===== src/rtl/accelerator_package.sv =====
// Shared types and stream layout for the Y block path (scheduler -> fetcher).
`default_nettype none
package accelerator_package;

  typedef enum logic [2:0] {
    IDLE = 3'd0,
    REQ0 = 3'd1,
    REQ1 = 3'd2,
    WAIT = 3'd3,
    OUT  = 3'd4
  } y_fetch_state_e;

  localparam int Y_ADDR_LEN_MSB  = 47;
  localparam int Y_ADDR_LEN_LSB  = 32;
  localparam int Y_ADDR_MSB      = 31;
  localparam int Y_ADDR_STREAM_W = 48;

  // Element count of a block: the requested length, capped at the block size.
  function automatic logic [16:0] y_clamp_len(input logic [15:0] len, input logic [16:0] max_n);
    return ({1'b0, len} > max_n) ? max_n : {1'b0, len};
  endfunction

endpackage
`default_nettype wire


===== src/rtl/y_block_aligner.sv =====
// Combinational realignment of one Y block out of two TCDM words, with lane masking.
`default_nettype none
module y_block_aligner #(
  parameter int DATA_SIZE    = 32,
  parameter int Y_BLOCK_SIZE = 4,
  parameter int BUS_WIDTH    = 128
) (
  input  logic [2*BUS_WIDTH-1:0]                  words,
  input  logic [$clog2(BUS_WIDTH/8)-1:0]          off,
  input  logic [$clog2(Y_BLOCK_SIZE):0]           n,
  output logic [DATA_SIZE*Y_BLOCK_SIZE-1:0]       data,
  output logic [DATA_SIZE*Y_BLOCK_SIZE/8-1:0]     strb
);

  localparam int BLK_W      = DATA_SIZE * Y_BLOCK_SIZE;
  localparam int N_W        = $clog2(Y_BLOCK_SIZE) + 1;
  localparam int ELEM_BYTES = DATA_SIZE / 8;

  logic [BLK_W-1:0] window;

  assign window = BLK_W'(words >> {off, 3'b000});

  for (genvar e = 0; e < Y_BLOCK_SIZE; e++) begin : g_lane
    assign data[e*DATA_SIZE +: DATA_SIZE] =
      (N_W'(e) < n) ? window[e*DATA_SIZE +: DATA_SIZE] : '0;
  end

  for (genvar b = 0; b < BLK_W/8; b++) begin : g_strb
    assign strb[b] = (N_W'(b / ELEM_BYTES) < n);
  end

endmodule
`default_nettype wire


===== src/rtl/y_block_fetcher.sv =====
// Fetches one Y block per address beat from TCDM (one or two aligned words) and streams it out.
`default_nettype none
module y_block_fetcher
  import accelerator_package::*;
#(
  parameter int DATA_SIZE    = 32,
  parameter int Y_BLOCK_SIZE = 4,
  parameter int BUS_WIDTH    = 128
) (
  input  logic                                clk_i,
  input  logic                                rst_i,
  input  logic                                clear_i,
  input  logic                                working_i,
  input  logic                                addr_valid_i,
  input  logic [Y_ADDR_STREAM_W-1:0]          addr_data_i,
  output logic                                addr_ready_o,
  output logic                                mem_req_o,
  input  logic                                mem_gnt_i,
  output logic [31:0]                         mem_add_o,
  output logic                                mem_wen_o,
  output logic [BUS_WIDTH/8-1:0]              mem_be_o,
  input  logic                                mem_r_valid_i,
  input  logic [BUS_WIDTH-1:0]                mem_r_data_i,
  output logic                                data_valid_o,
  output logic [DATA_SIZE*Y_BLOCK_SIZE-1:0]   data_data_o,
  output logic [DATA_SIZE*Y_BLOCK_SIZE/8-1:0] data_strb_o,
  input  logic                                data_ready_i,
  output logic                                busy_o
);

  localparam int BE_W  = BUS_WIDTH / 8;
  localparam int OFF_W = $clog2(BE_W);
  localparam int N_W   = $clog2(Y_BLOCK_SIZE) + 1;

  localparam logic [16:0] MAX_N      = 17'(Y_BLOCK_SIZE);
  localparam logic [16:0] ELEM_BYTES = 17'(DATA_SIZE / 8);
  localparam logic [16:0] WORD_BYTES = 17'(BE_W);

  y_fetch_state_e state, state_next;

  logic [31:0]          base;
  logic [OFF_W-1:0]     off;
  logic [N_W-1:0]       n;
  logic                 span2;
  logic [BUS_WIDTH-1:0] word0;
  logic [BUS_WIDTH-1:0] word1;
  logic                 second_resp;

  logic [15:0] beat_len;
  logic [31:0] beat_addr;
  logic [16:0] beat_n;
  logic [16:0] beat_end;
  logic        beat_span2;
  logic        accept;
  logic        start;

  assign beat_len   = addr_data_i[Y_ADDR_LEN_MSB:Y_ADDR_LEN_LSB];
  assign beat_addr  = addr_data_i[Y_ADDR_MSB:0];
  assign beat_n     = y_clamp_len(beat_len, MAX_N);
  assign beat_end   = 17'(beat_addr[OFF_W-1:0]) + beat_n * ELEM_BYTES;
  assign beat_span2 = beat_end > WORD_BYTES;

  // A zero-length beat is consumed here but never starts a fetch.
  assign accept = addr_valid_i && working_i && (state == IDLE);
  assign start  = accept && (beat_len != 16'd0);

  always_ff @(posedge clk_i) begin
    if (rst_i || clear_i) begin
      state <= IDLE;
    end else begin
      state <= state_next;
    end
  end

  always_comb begin
    state_next   = state;
    addr_ready_o = 1'b0;
    mem_req_o    = 1'b0;
    mem_add_o    = 32'd0;
    data_valid_o = 1'b0;
    case (state)
      IDLE: begin
        addr_ready_o = working_i;
        if (start) state_next = REQ0;
      end
      REQ0: begin
        mem_req_o = 1'b1;
        mem_add_o = base;
        if (mem_gnt_i) state_next = span2 ? REQ1 : WAIT;
      end
      REQ1: begin
        mem_req_o = 1'b1;
        mem_add_o = base + 32'(BE_W);
        if (mem_gnt_i) state_next = WAIT;
      end
      WAIT: begin
        state_next = OUT;
      end
      OUT: begin
        data_valid_o = 1'b1;
        if (data_ready_i) state_next = IDLE;
      end
      default: state_next = IDLE;
    endcase
  end

  // Responses land in REQ1/WAIT only; the first goes to word0, the second to word1.
  always_ff @(posedge clk_i) begin
    if (rst_i || clear_i) begin
      base        <= 32'd0;
      off         <= '0;
      n           <= '0;
      span2       <= 1'b0;
      word0       <= '0;
      word1       <= '0;
      second_resp <= 1'b0;
    end else begin
      if (start) begin
        base        <= {beat_addr[31:OFF_W], {OFF_W{1'b0}}};
        off         <= beat_addr[OFF_W-1:0];
        n           <= N_W'(beat_n);
        span2       <= beat_span2;
        second_resp <= 1'b0;
      end
      if (((state == REQ1) || (state == WAIT)) && mem_r_valid_i) begin
        if (!second_resp) begin
          word0 <= mem_r_data_i;
        end else begin
          word1 <= mem_r_data_i;
        end
        second_resp <= 1'b1;
      end
    end
  end

  logic [BUS_WIDTH-1:0] upper_word;

  assign upper_word = span2 ? word1 : '0;

  y_block_aligner #(
    .DATA_SIZE   (DATA_SIZE),
    .Y_BLOCK_SIZE(Y_BLOCK_SIZE),
    .BUS_WIDTH   (BUS_WIDTH)
  ) u_aligner (
    .words({upper_word, word0}),
    .off  (off),
    .n    (n),
    .data (data_data_o),
    .strb (data_strb_o)
  );

  assign mem_wen_o = 1'b1;
  assign mem_be_o  = '1;
  assign busy_o    = (state != IDLE);

endmodule
`default_nettype wire

===== config.mk =====
export PLATFORM = ihp-sg13g2
export DESIGN_NAME = y_block_fetcher
export DESIGN_NICKNAME = d
export VERILOG_FILES = /design/src/rtl/accelerator_package.sv /design/src/rtl/y_block_aligner.sv /design/src/rtl/y_block_fetcher.sv
export SDC_FILE = /design/constraint.sdc
export NUM_CORES = 1
export LEC_CHECK = 0
export BUFFER_PORTS_ARGS = -buffer_cell sg13g2_buf_4
export CORE_UTILIZATION = 60
export CTS_CLUSTER_SIZE = 7
export DETAILED_ROUTE_END_ITERATION = 10
export HOLD_SLACK_MARGIN = 0.03
export PLACE_DENSITY = 0.84
export SLEW_MARGIN = 25
export SYNTH_ARGS = -nofsm -noshare
export SYNTH_HDL_FRONTEND = slang
export SYNTH_HIERARCHICAL = 1
export SYNTH_SLANG_ARGS = --single-unit

===== constraint.sdc =====
create_clock -name clk_i -period 1.85 [get_ports clk_i]
set_clock_uncertainty 0.05 [all_clocks]
set_input_delay 0.185 -clock clk_i [delete_from_list [all_inputs] [get_ports clk_i]]
set_output_delay 0.185 -clock clk_i [all_outputs]
set_load 0.02 [all_outputs]

===== ihp-sg13g2_excerpts/config.mk =====
# Some lines of ihp-sg13g2/config.mk
# A value set with ?= is a default, which the design's own settings replace.
export DONT_USE_CELLS += \
sg13g2_lgcp_1 \
sg13g2_sighold \
sg13g2_slgcp_1 \
sg13g2_dfrbp_2
export CORE_MARGIN ?= 17.5
export PLACE_DENSITY ?= 0.65
export MIN_ROUTING_LAYER    ?= Metal2
export MAX_ROUTING_LAYER    ?= Metal5

===== ihp-sg13g2_excerpts/tech.lef =====
# Some lines of ihp-sg13g2/lef/sg13g2_tech.lef
LAYER Metal1
  TYPE ROUTING ;
  DIRECTION HORIZONTAL ;
  PITCH 0.42 ;
  WIDTH 0.16 ;
END Metal1
LAYER Metal2
  TYPE ROUTING ;
  DIRECTION VERTICAL ;
  PITCH 0.48 ;
  WIDTH 0.20 ;
END Metal2
LAYER Metal3
  TYPE ROUTING ;
  DIRECTION HORIZONTAL ;
  PITCH 0.42 ;
  WIDTH 0.20 ;
END Metal3
LAYER Metal4
  TYPE ROUTING ;
  DIRECTION VERTICAL ;
  PITCH 0.48 ;
  WIDTH 0.20 ;
END Metal4
LAYER Metal5
  TYPE ROUTING ;
  DIRECTION HORIZONTAL ;
  PITCH 0.42 ;
  WIDTH 0.20 ;
END Metal5
# Some lines of ihp-sg13g2/lef/sg13g2_stdcell.lef
SITE CoreSite
  CLASS CORE ;
  SIZE 0.48 BY 3.78 ;
END CoreSite

===== ihp-sg13g2_excerpts/setRC.tcl =====
# Some lines of ihp-sg13g2/setRC.tcl
# Resistance in kohm and capacitance in pF, per um of wire. Final timing uses extracted values instead.
set_layer_rc -layer Metal2 -resistance 2.53519E-03 -capacitance 1.69121E-04
set_layer_rc -layer Metal3 -resistance 1.54329E-03 -capacitance 1.82832E-04
set_layer_rc -layer Metal4 -resistance 6.31424E-04 -capacitance 1.66454E-04
set_layer_rc -layer Metal5 -resistance 6.84051E-04 -capacitance 8.57431E-05
set_wire_rc -signal -resistance 2.07259E-03 -capacitance 1.73072E-04
set_wire_rc -clock -resistance 2.48603E-03 -capacitance 1.44812E-04

===== ihp-sg13g2_excerpts/cells.lib =====
/* An excerpt, not the whole library; the values are those that the flow read. It holds, for a
   selection of cell families, the type with the most instances after synthesis. Some cells of the
   worst setup path after synthesis are included. Some of that path's arcs have their delay table,
   with only the index points near the path's slews and loads. Everything else is left out. */
/* ihp-sg13g2/lib/sg13g2_stdcell_typ_1p20V_25C.lib */
library (sg13g2_stdcell_typ_1p20V_25C) {
  delay_model : table_lookup;
  capacitive_load_unit (1,pf);
  leakage_power_unit : "1pW";
  time_unit : "1ns";
  voltage_unit : "1V";
  nom_temperature : 25;
  nom_voltage : 1.2;
  operating_conditions (sg13g2_stdcell_typ_1p20V_25C) {
    process : 1;
    temperature : 25;
    voltage : 1.2;
  }
  lu_table_template (TIMING_DELAY_7x7ds1) {
    variable_1 : input_net_transition;
    variable_2 : total_output_net_capacitance;
  }
  cell (sg13g2_a21oi_1) {
    area : 9.072;
    cell_leakage_power : 114.477;
    pin (Y) {
      direction : "output";
      function : "!((A1*A2)+B1)";
    }
    pin (A1) {
      direction : "input";
      capacitance : 0.00301392;
    }
    pin (A2) {
      direction : "input";
      capacitance : 0.00304949;
    }
    pin (B1) {
      direction : "input";
      capacitance : 0.00287829;
    }
  }
  cell (sg13g2_dfrbpq_1) {
    area : 48.9888;
    cell_leakage_power : 510.516;
    pin (Q) {
      direction : "output";
      function : "IQ";
      timing () {
        related_pin : "CLK";
        timing_sense : non_unate;
        timing_type : rising_edge;
        cell_rise (TIMING_DELAY_7x7ds1) {
          index_1 ("0.0186, 0.0966, 0.174");
          index_2 ("0.001, 0.0234, 0.039");
          values ( \
            "0.156312, 0.221556, 0.264872", \
            "0.193883, 0.259702, 0.303134", \
            "0.219552, 0.28525, 0.328671" \
          );
        }
      }
    }
    pin (CLK) {
      direction : "input";
      capacitance : 0.00276968;
    }
    pin (D) {
      direction : "input";
      capacitance : 0.00141962;
    }
    pin (RESET_B) {
      direction : "input";
      capacitance : 0.00508666;
    }
    ff (IQ,IQN) {
      clear : "RESET_B'";
      clocked_on : "CLK";
      next_state : "D";
    }
  }
  cell (sg13g2_mux2_1) {
    area : 18.144;
    cell_leakage_power : 246.339;
    pin (X) {
      direction : "output";
      function : "(!S*A0)+(S*A1)";
    }
    pin (A0) {
      direction : "input";
      capacitance : 0.00278055;
    }
    pin (A1) {
      direction : "input";
      capacitance : 0.00288461;
    }
    pin (S) {
      direction : "input";
      capacitance : 0.00505031;
    }
  }
  cell (sg13g2_mux2_2) {
    area : 19.9584;
    pin (X) {
      direction : "output";
      function : "(!S*A0)+(S*A1)";
      timing () {
        related_pin : "A0";
        timing_sense : positive_unate;
        timing_type : combinational;
        cell_rise (TIMING_DELAY_7x7ds1) {
          index_1 ("0.0186, 0.0966, 0.174");
          index_2 ("0.001, 0.0468, 0.078");
          values ( \
            "0.0900114, 0.167762, 0.211974", \
            "0.127689, 0.205887, 0.250026", \
            "0.155061, 0.234901, 0.279026" \
          );
        }
      }
    }
    pin (A0) {
      direction : "input";
      capacitance : 0.00277208;
    }
    pin (A1) {
      direction : "input";
      capacitance : 0.00287527;
    }
    pin (S) {
      direction : "input";
      capacitance : 0.00504218;
    }
  }
  cell (sg13g2_nand2_1) {
    area : 7.2576;
    cell_leakage_power : 81.2456;
    pin (Y) {
      direction : "output";
      function : "!(A*B)";
    }
    pin (A) {
      direction : "input";
      capacitance : 0.00288593;
    }
    pin (B) {
      direction : "input";
      capacitance : 0.00297812;
    }
  }
  cell (sg13g2_nor2_1) {
    area : 7.2576;
    pin (Y) {
      direction : "output";
      function : "!(A+B)";
      timing () {
        related_pin : "B";
        timing_sense : negative_unate;
        timing_type : combinational;
        cell_fall (TIMING_DELAY_7x7ds1) {
          index_1 ("0.0186, 0.0966");
          index_2 ("0.001, 0.0234");
          values ( \
            "0.0219387, 0.0737406", \
            "0.0431965, 0.119781" \
          );
        }
      }
    }
    pin (A) {
      direction : "input";
      capacitance : 0.00304068;
    }
    pin (B) {
      direction : "input";
      capacitance : 0.00291906;
    }
  }
  cell (sg13g2_o21ai_1) {
    area : 9.072;
    pin (Y) {
      direction : "output";
      function : "!((A1+A2)*B1)";
      timing () {
        related_pin : "A1";
        timing_sense : negative_unate;
        timing_type : combinational;
        cell_rise (TIMING_DELAY_7x7ds1) {
          index_1 ("0.0186, 0.0966");
          index_2 ("0.001, 0.0234, 0.039");
          values ( \
            "0.0668415, 0.223627, 0.330984", \
            "0.0953483, 0.256032, 0.363672" \
          );
        }
      }
    }
    pin (A1) {
      direction : "input";
      capacitance : 0.00337155;
    }
    pin (A2) {
      direction : "input";
      capacitance : 0.0033406;
    }
    pin (B1) {
      direction : "input";
      capacitance : 0.00320963;
    }
  }
}

; ---- Yosys cells after proc, flatten, opt, wreduce, memory -nomap -nowiden
; Index checks and enable logic that the tools add are counted.
[word_totals]
mem_count = 0
mem_bits_ro = 0
ff_bits = 296
wordCells = 58
input_bits = 184
out_inout_bits = 197
latch_bits = 0
ram_bits = 0
[classes]
multipliers = 0
add_sub_neg = 2
n_lt_le_gt_ge = 6
n_bitwise = 1
muxes = 18
shift = 1
reduce_logical = 14
div = 0
eq_ne = 8
[op_table]
columns = op, count
row1 = >> shifter 256 x 7 -> 128 bit, 1
row2 = two-way mux 128 bit, 1
row3 = two-way mux 32 bit, 4
row4 = case mux 32 bit (2 select lines), 1
row5 = "adder 32 x 5 -> 32 bit, second input constant", 1
row6 = adder 4 x 17 -> 17 bit, 1
row7 = "> comparator 17 x 5 -> 1 bit, second input constant", 1
row8 = "> comparator 16 x 3 -> 1 bit, second input constant", 1
row9 = nonzero test 16 bit, 1
row10 = two-way mux 15 bit, 1
row11 = case mux 3 bit (5 select lines), 1
row12 = two-way mux 3 bit, 4
row13 = "inequality test 2 bit, second input constant", 4
row14 = "== test 3 x 2 -> 1 bit, second input constant", 2
row15 = "< comparator 1 x 3 -> 1 bit, first input constant", 2
row16 = "< comparator 2 x 3 -> 1 bit, first input constant", 2
row17 = two-way mux 1 bit, 6
row18 = logical AND 1 bit, 4
row19 = AND reduction 2 bit, 2
row20 = AND reduction 4 bit, 1
row21 = "== test 3 x 1 -> 1 bit, second input constant", 1
row22 = "== test 3 bit, second input constant", 1
row23 = logical NOT 3 bit, 1
row24 = nonzero test 3 bit, 1
row25 = other kinds (4), 5

; ---- Depth between registers and ports, before layout
[depth]
depth_word = 5
mapped_depth = 9
mapped_depth_nobuf = 5

; ---- Hierarchy
; Netlist, hierarchy kept.
[by_module_without_submodules]
columns = mod, instances, cells_per_inst, area_each_um2, seq_area_each_um2
row1 = y_block_fetcher, 1, 1658, 25876.7, 14500.7
row2 = y_block_aligner, 1, 1167, 17098.9, 0.0

; ---- Worst setup path before layout
; No wires, ideal clock.
[synth_timing]
path_kind = flip-flop to output port
from = register span2
to = output port data_data_o[44]
arrival_time_ns = 1.220
path_stages_with_launch = 9
slack_ns = 0.395
n_path_buf = 3
path_cell_list = dfrbpq_1 buf_1 buf_1 buf_1 and2_1 mux2_2 nor2_1 or4_1 o21ai_1
[synth_via]
elab_chain_cells = 3
[synth_lines]
columns = element, line
row1 = from (decl), y_block_fetcher.sv:44  ; logic span2;
row2 = from (signal assigned), y_block_fetcher.sv:122  ; span2 <= beat_span2;
row3 = two-way mux 128 bit, y_block_fetcher.sv:138  ; assign upper_word = span2 ? word1 : '0;
row4 = via upper_word[20], y_block_fetcher.sv:136  ; logic [BUS_WIDTH-1:0] upper_word;
row5 = >> shifter 256 x 7 -> 128 bit, y_block_aligner.sv:21  ; assign window = BLK_W'(words >> {off, 3'b000});
row6 = two-way mux 32 bit, y_block_aligner.sv:25  ; (N_W'(e) < n) ? window[e*DATA_SIZE +: DATA_SIZE] : '0;
row7 = to (decl), y_block_fetcher.sv:25  ; output logic [DATA_SIZE*Y_BLOCK_SIZE-1:0] data_data_o,
; The timed path passes the listed nets, and every way through them passes these cells.

; ---- Worst setup path after layout
[layout_timing]
from = register off[1]
to = output port data_data_o[45]
[layout_via]
elab_chain_cells = 2
[layout_lines]
columns = element, line
row1 = from (decl), y_block_fetcher.sv:42  ; logic [OFF_W-1:0] off;
row2 = from (signal assigned), y_block_fetcher.sv:120  ; off <= beat_addr[OFF_W-1:0];
row3 = >> shifter 256 x 7 -> 128 bit, y_block_aligner.sv:21
row4 = two-way mux 32 bit, y_block_aligner.sv:25
; Every way passes these cells.

; ---- Use of the excerpt's cells after synthesis
[synth_cell_usage]
columns = lib_cell, count, total_area_um2
row1 = nand2_1, 701, 5087.6
row2 = mux2_1, 375, 6804.0
row3 = a21oi_1, 331, 3002.8
row4 = dfrbpq_1, 296, 14500.7
row5 = o21ai_1, 100, 907.2
row6 = nor2_1, 95, 689.5
row7 = mux2_2, 81, 1616.6
row8 = types not in the excerpt (34), 846, 10367.2
row9 = all cells, 2825, 42975.6

; ---- Slew, load and delay along the worst setup path after synthesis
; No wires, ideal clock.
[synth_launch]
path_kind = flip-flop to output port
launch_clock_arrival_ns = 0.0000
[synth_arcs]
columns = lib_cell, arc, edges, in_slew_ns, fanout, load_pF, arc_delay_ns, t_out_ns
row1 = dfrbpq_1, CLK -> Q, rise -> rise, 0.0000, 1, 0.0023, 0.1511, 0.1511
row2 = buf_1, A -> X, rise -> rise, 0.0221, 4, 0.0099, 0.0772, 0.2283
row3 = buf_1, A -> X, rise -> rise, 0.0501, 10, 0.0229, 0.1276, 0.3559
row4 = buf_1, A -> X, rise -> rise, 0.1019, 10, 0.0254, 0.1564, 0.5123
row5 = and2_1, A -> X, rise -> rise, 0.1123, 3, 0.0086, 0.1266, 0.6389
row6 = mux2_2, A0 -> X, rise -> rise, 0.0506, 4, 0.0117, 0.1237, 0.7626
row7 = nor2_1, B -> Y, rise -> fall, 0.0459, 1, 0.0026, 0.0336, 0.7963
row8 = or4_1, A -> X, fall -> fall, 0.0248, 2, 0.0064, 0.2095, 1.0058
row9 = o21ai_1, A1 -> Y, fall -> rise, 0.0530, 1, 0.0200, 0.2139, 1.2196
[synth_path_end]
arrival_time_ns = 1.2196
required_time_ns = 1.6150
slack_ns = 0.3954

==> results.py <==
metrics = {
    "placed_design": {
        "dpl.hpwl_mm": 117.1,
        "dpl_cell_area_um2": 49490,
        "io_buffers": 359,
        "post-place-ws_ns": 0.02900,
        "place_congestion": 0.7275,
    },
    "clocking": {
        "cts_buffers": 51,
        "clock_sinks": 288,
        "cts_tree": "done",
        "clk_latency_ns": 0.34,
        "root_buffer": "buf_8",
        "clock_path_buffers": 3,
        "cts.clk_slew.worst_paths_ns": 0.03,
        "htreeDepth": 3,
    },
    "setup_path": {
        "critPathSlowestCell": "a22oi_1",
        "slowest_delay_ns": 0.31,
        "critical_path_depth": 9,
        "critical_path_buf_inv_count": 5,
        "r2r_cells": 6,
        "crit_type": "register to output pin",
        "worst_ep_arrival_time_ns": 1.94,
        "cp.required_ns": 1.62,
        "crit_path_start_kind": "register",
        "path_max_fanout": 8,
        "critPathCaptureType": "output pin",
        "crit_family": "buffers and inverters",
        "reg2reg_slack_ns": 0.02,
        "path_cells": "buf_8 -> buf_16 -> buf_16 -> buf_1 -> mux2_1 -> mux2_1 -> a22oi_1 -> o21ai_1 -> buf_4",
    },
    "timing": {
        "hold_violations": 0,
        "max_freq_mhz": 460.5,
        "rsz0062_at_grt": "true",
        "drv_fanout": 0,
        "slew_violations": 0,
        "tightest_slew_ns": 0.3704,
        "timing.final.ws_setup_ns": -0.3215,
        "whs_ns": 0.1381,
        "finalCriticalPeriod_ns": 2.172,
        "finalCritPeriodShare_pct": 117.4,
        "setup_viol": 137,
        "slew_headroom_pct": 85.23,
    },
    "status": {
        "outcome": "finished, violations left",
        "violations": "setup timing",
    },
    "final_layout": {
        "final_common_cell": "nand2_1",
        "final_area_um2": 59430,
        "final_cell_mix": "nand2_1 (608), buf_1 (361), buf_4 (353)",
        "drive_gt1_share_pct": 26.09,
        "fillCellCount": 1744,
        "final_util_pct": 86.00,
        "antennaDiodeCount": 0,
        "syn_to_final_growth_pct": 40.41,
        "num-nets-final": 4118,
    },
    "route": {
        "vias": 32321,
        "via_per_inst": 8.203,
        "wl_metal4_mm": 44.59,
        "wl_per_cell_um": 49.32,
        "drt_iter0_markers": 5841,
        "finalWirelength_mm": 194.3,
        "wl_metal2_mm": 68.59,
        "drtAntennaViolNets": 0,
        "wl_metal3_mm": 71.67,
        "routed.top_layer": "Metal5",
        "drc_errors": 0,
        "dr.pass1.iters": 6,
    },
    "floorplanning": {
        "fp.dieArea_um2": 90360,
        "die_h_um": 300.6,
        "start_util_pct": 61.25,
        "core-area_um2": 69110,
        "fp.dieW_um": 300.6,
        "io_pins": 381,
        "std_cell_rows": 69,
        "n_tap_cell": 0,
    },
    "global_route": {
        "first_global_vias": 26909,
        "grt_max_degree": 9,
        "antenna_found_initial": 0,
        "grt_pass1_wl_mm": 230.7,
        "grt_usage_pct": 22.96,
        "overflow": 0,
    },
    "run": {
        "max_cap_viol_count": 0,
    },
    "min_path": {
        "hold_path_depth": 4,
        "min_path_type": "primary input to register",
    },
    "power_and_ir_drop": {
        "power.density_nw_per_um2": 275.9,
        "power.leakage_uw": 1.331,
        "ir_drop_uv": 9270,
    },
    "yosys": {
        "syn_area_um2": 42330,
        "syn_inst": 2785,
        "syn_avg_cell_area_um2": 15.20,
        "yosysWarnings": 4,
    },
}
## sequential cells by signal, summed over array words and instances, names as in the netlist
| signal | count |
|---|---|
| span2 | 1 |
| n | 3 |
| word1 | 120 |
| word0 | 128 |
| off | 4 |
| state | 3 |
| base | 28 |
| second_resp | 1 |
## final cells by class
cell class / instances / area, µm² / area share, %
Clock buffer: 58 / 2435 / 4.097
Clock inverter: 1 / 5.443 / 0.009158
Inverter: 16 / 94.35 / 0.1587
Multi-Input combinational cell: 2144 / 24920 / 41.93
Sequential cell: 288 / 14140 / 23.79
Tie cell: 309 / 2243 / 3.773
Timing Repair Buffer: 1124 / 15600 / 26.25
## where the power goes
part | internal (µW) | switching [µW]
combinational | 752 | 669
sequential | 8460 | 23.5
clock | 4180 | 2310
total | 13400 | 3000
## routing by layer
layer / up-vias / global-route usage, %
Metal1: 11900 / -
Metal4: 1042 / 8.688
Metal3: 4901 / 32.82
Metal2: 14478 / 50.37
Metal5: - / 2.261
## worst reg2reg max path: cells and delay by family, from the launching register on
kind            cells  stage delay (ns)
compound gates      2             0.52
flops               1             0.22
simple gates        3             0.69
buf+inv             1             0.17
## per-stage QoR
stage	power [µW]	instances	setup TNS, ns
2_1_floorplan	9071	3092	0
3_3_place_gp	9412	3535	0
3_5_place_dp	9430	3535	0
4_1_cts	15860	3839	-3.844
5_1_grt	16510	3940	-27.64
6_report	16400	3940	-21.33
## what timing repair did
item                       in CTS  in global routing
setup buffers                  82                111
pin swaps                     106                128
gates resized for setup       292                307
setup endpoints to repair     146                153
gates cloned                    0                  0
hold buffers                  164                  0
hold endpoints to repair      284                  0
## path summary, 6_finish.rpt
check	startpoint	endpoint
max reg2reg	state[2]$_SDFFE_PP0P_	off[0]$_SDFFE_PP0P_
min	working_i	n[2]$_SDFFE_PP0P_
max	off[1]$_SDFFE_PP0P_	data_data_o[45]
min reg2reg	word1[34]$_SDFFE_PP0P_	word1[34]$_SDFFE_PP0P_
No activity file was read; power rests on OpenSTA's default activity.
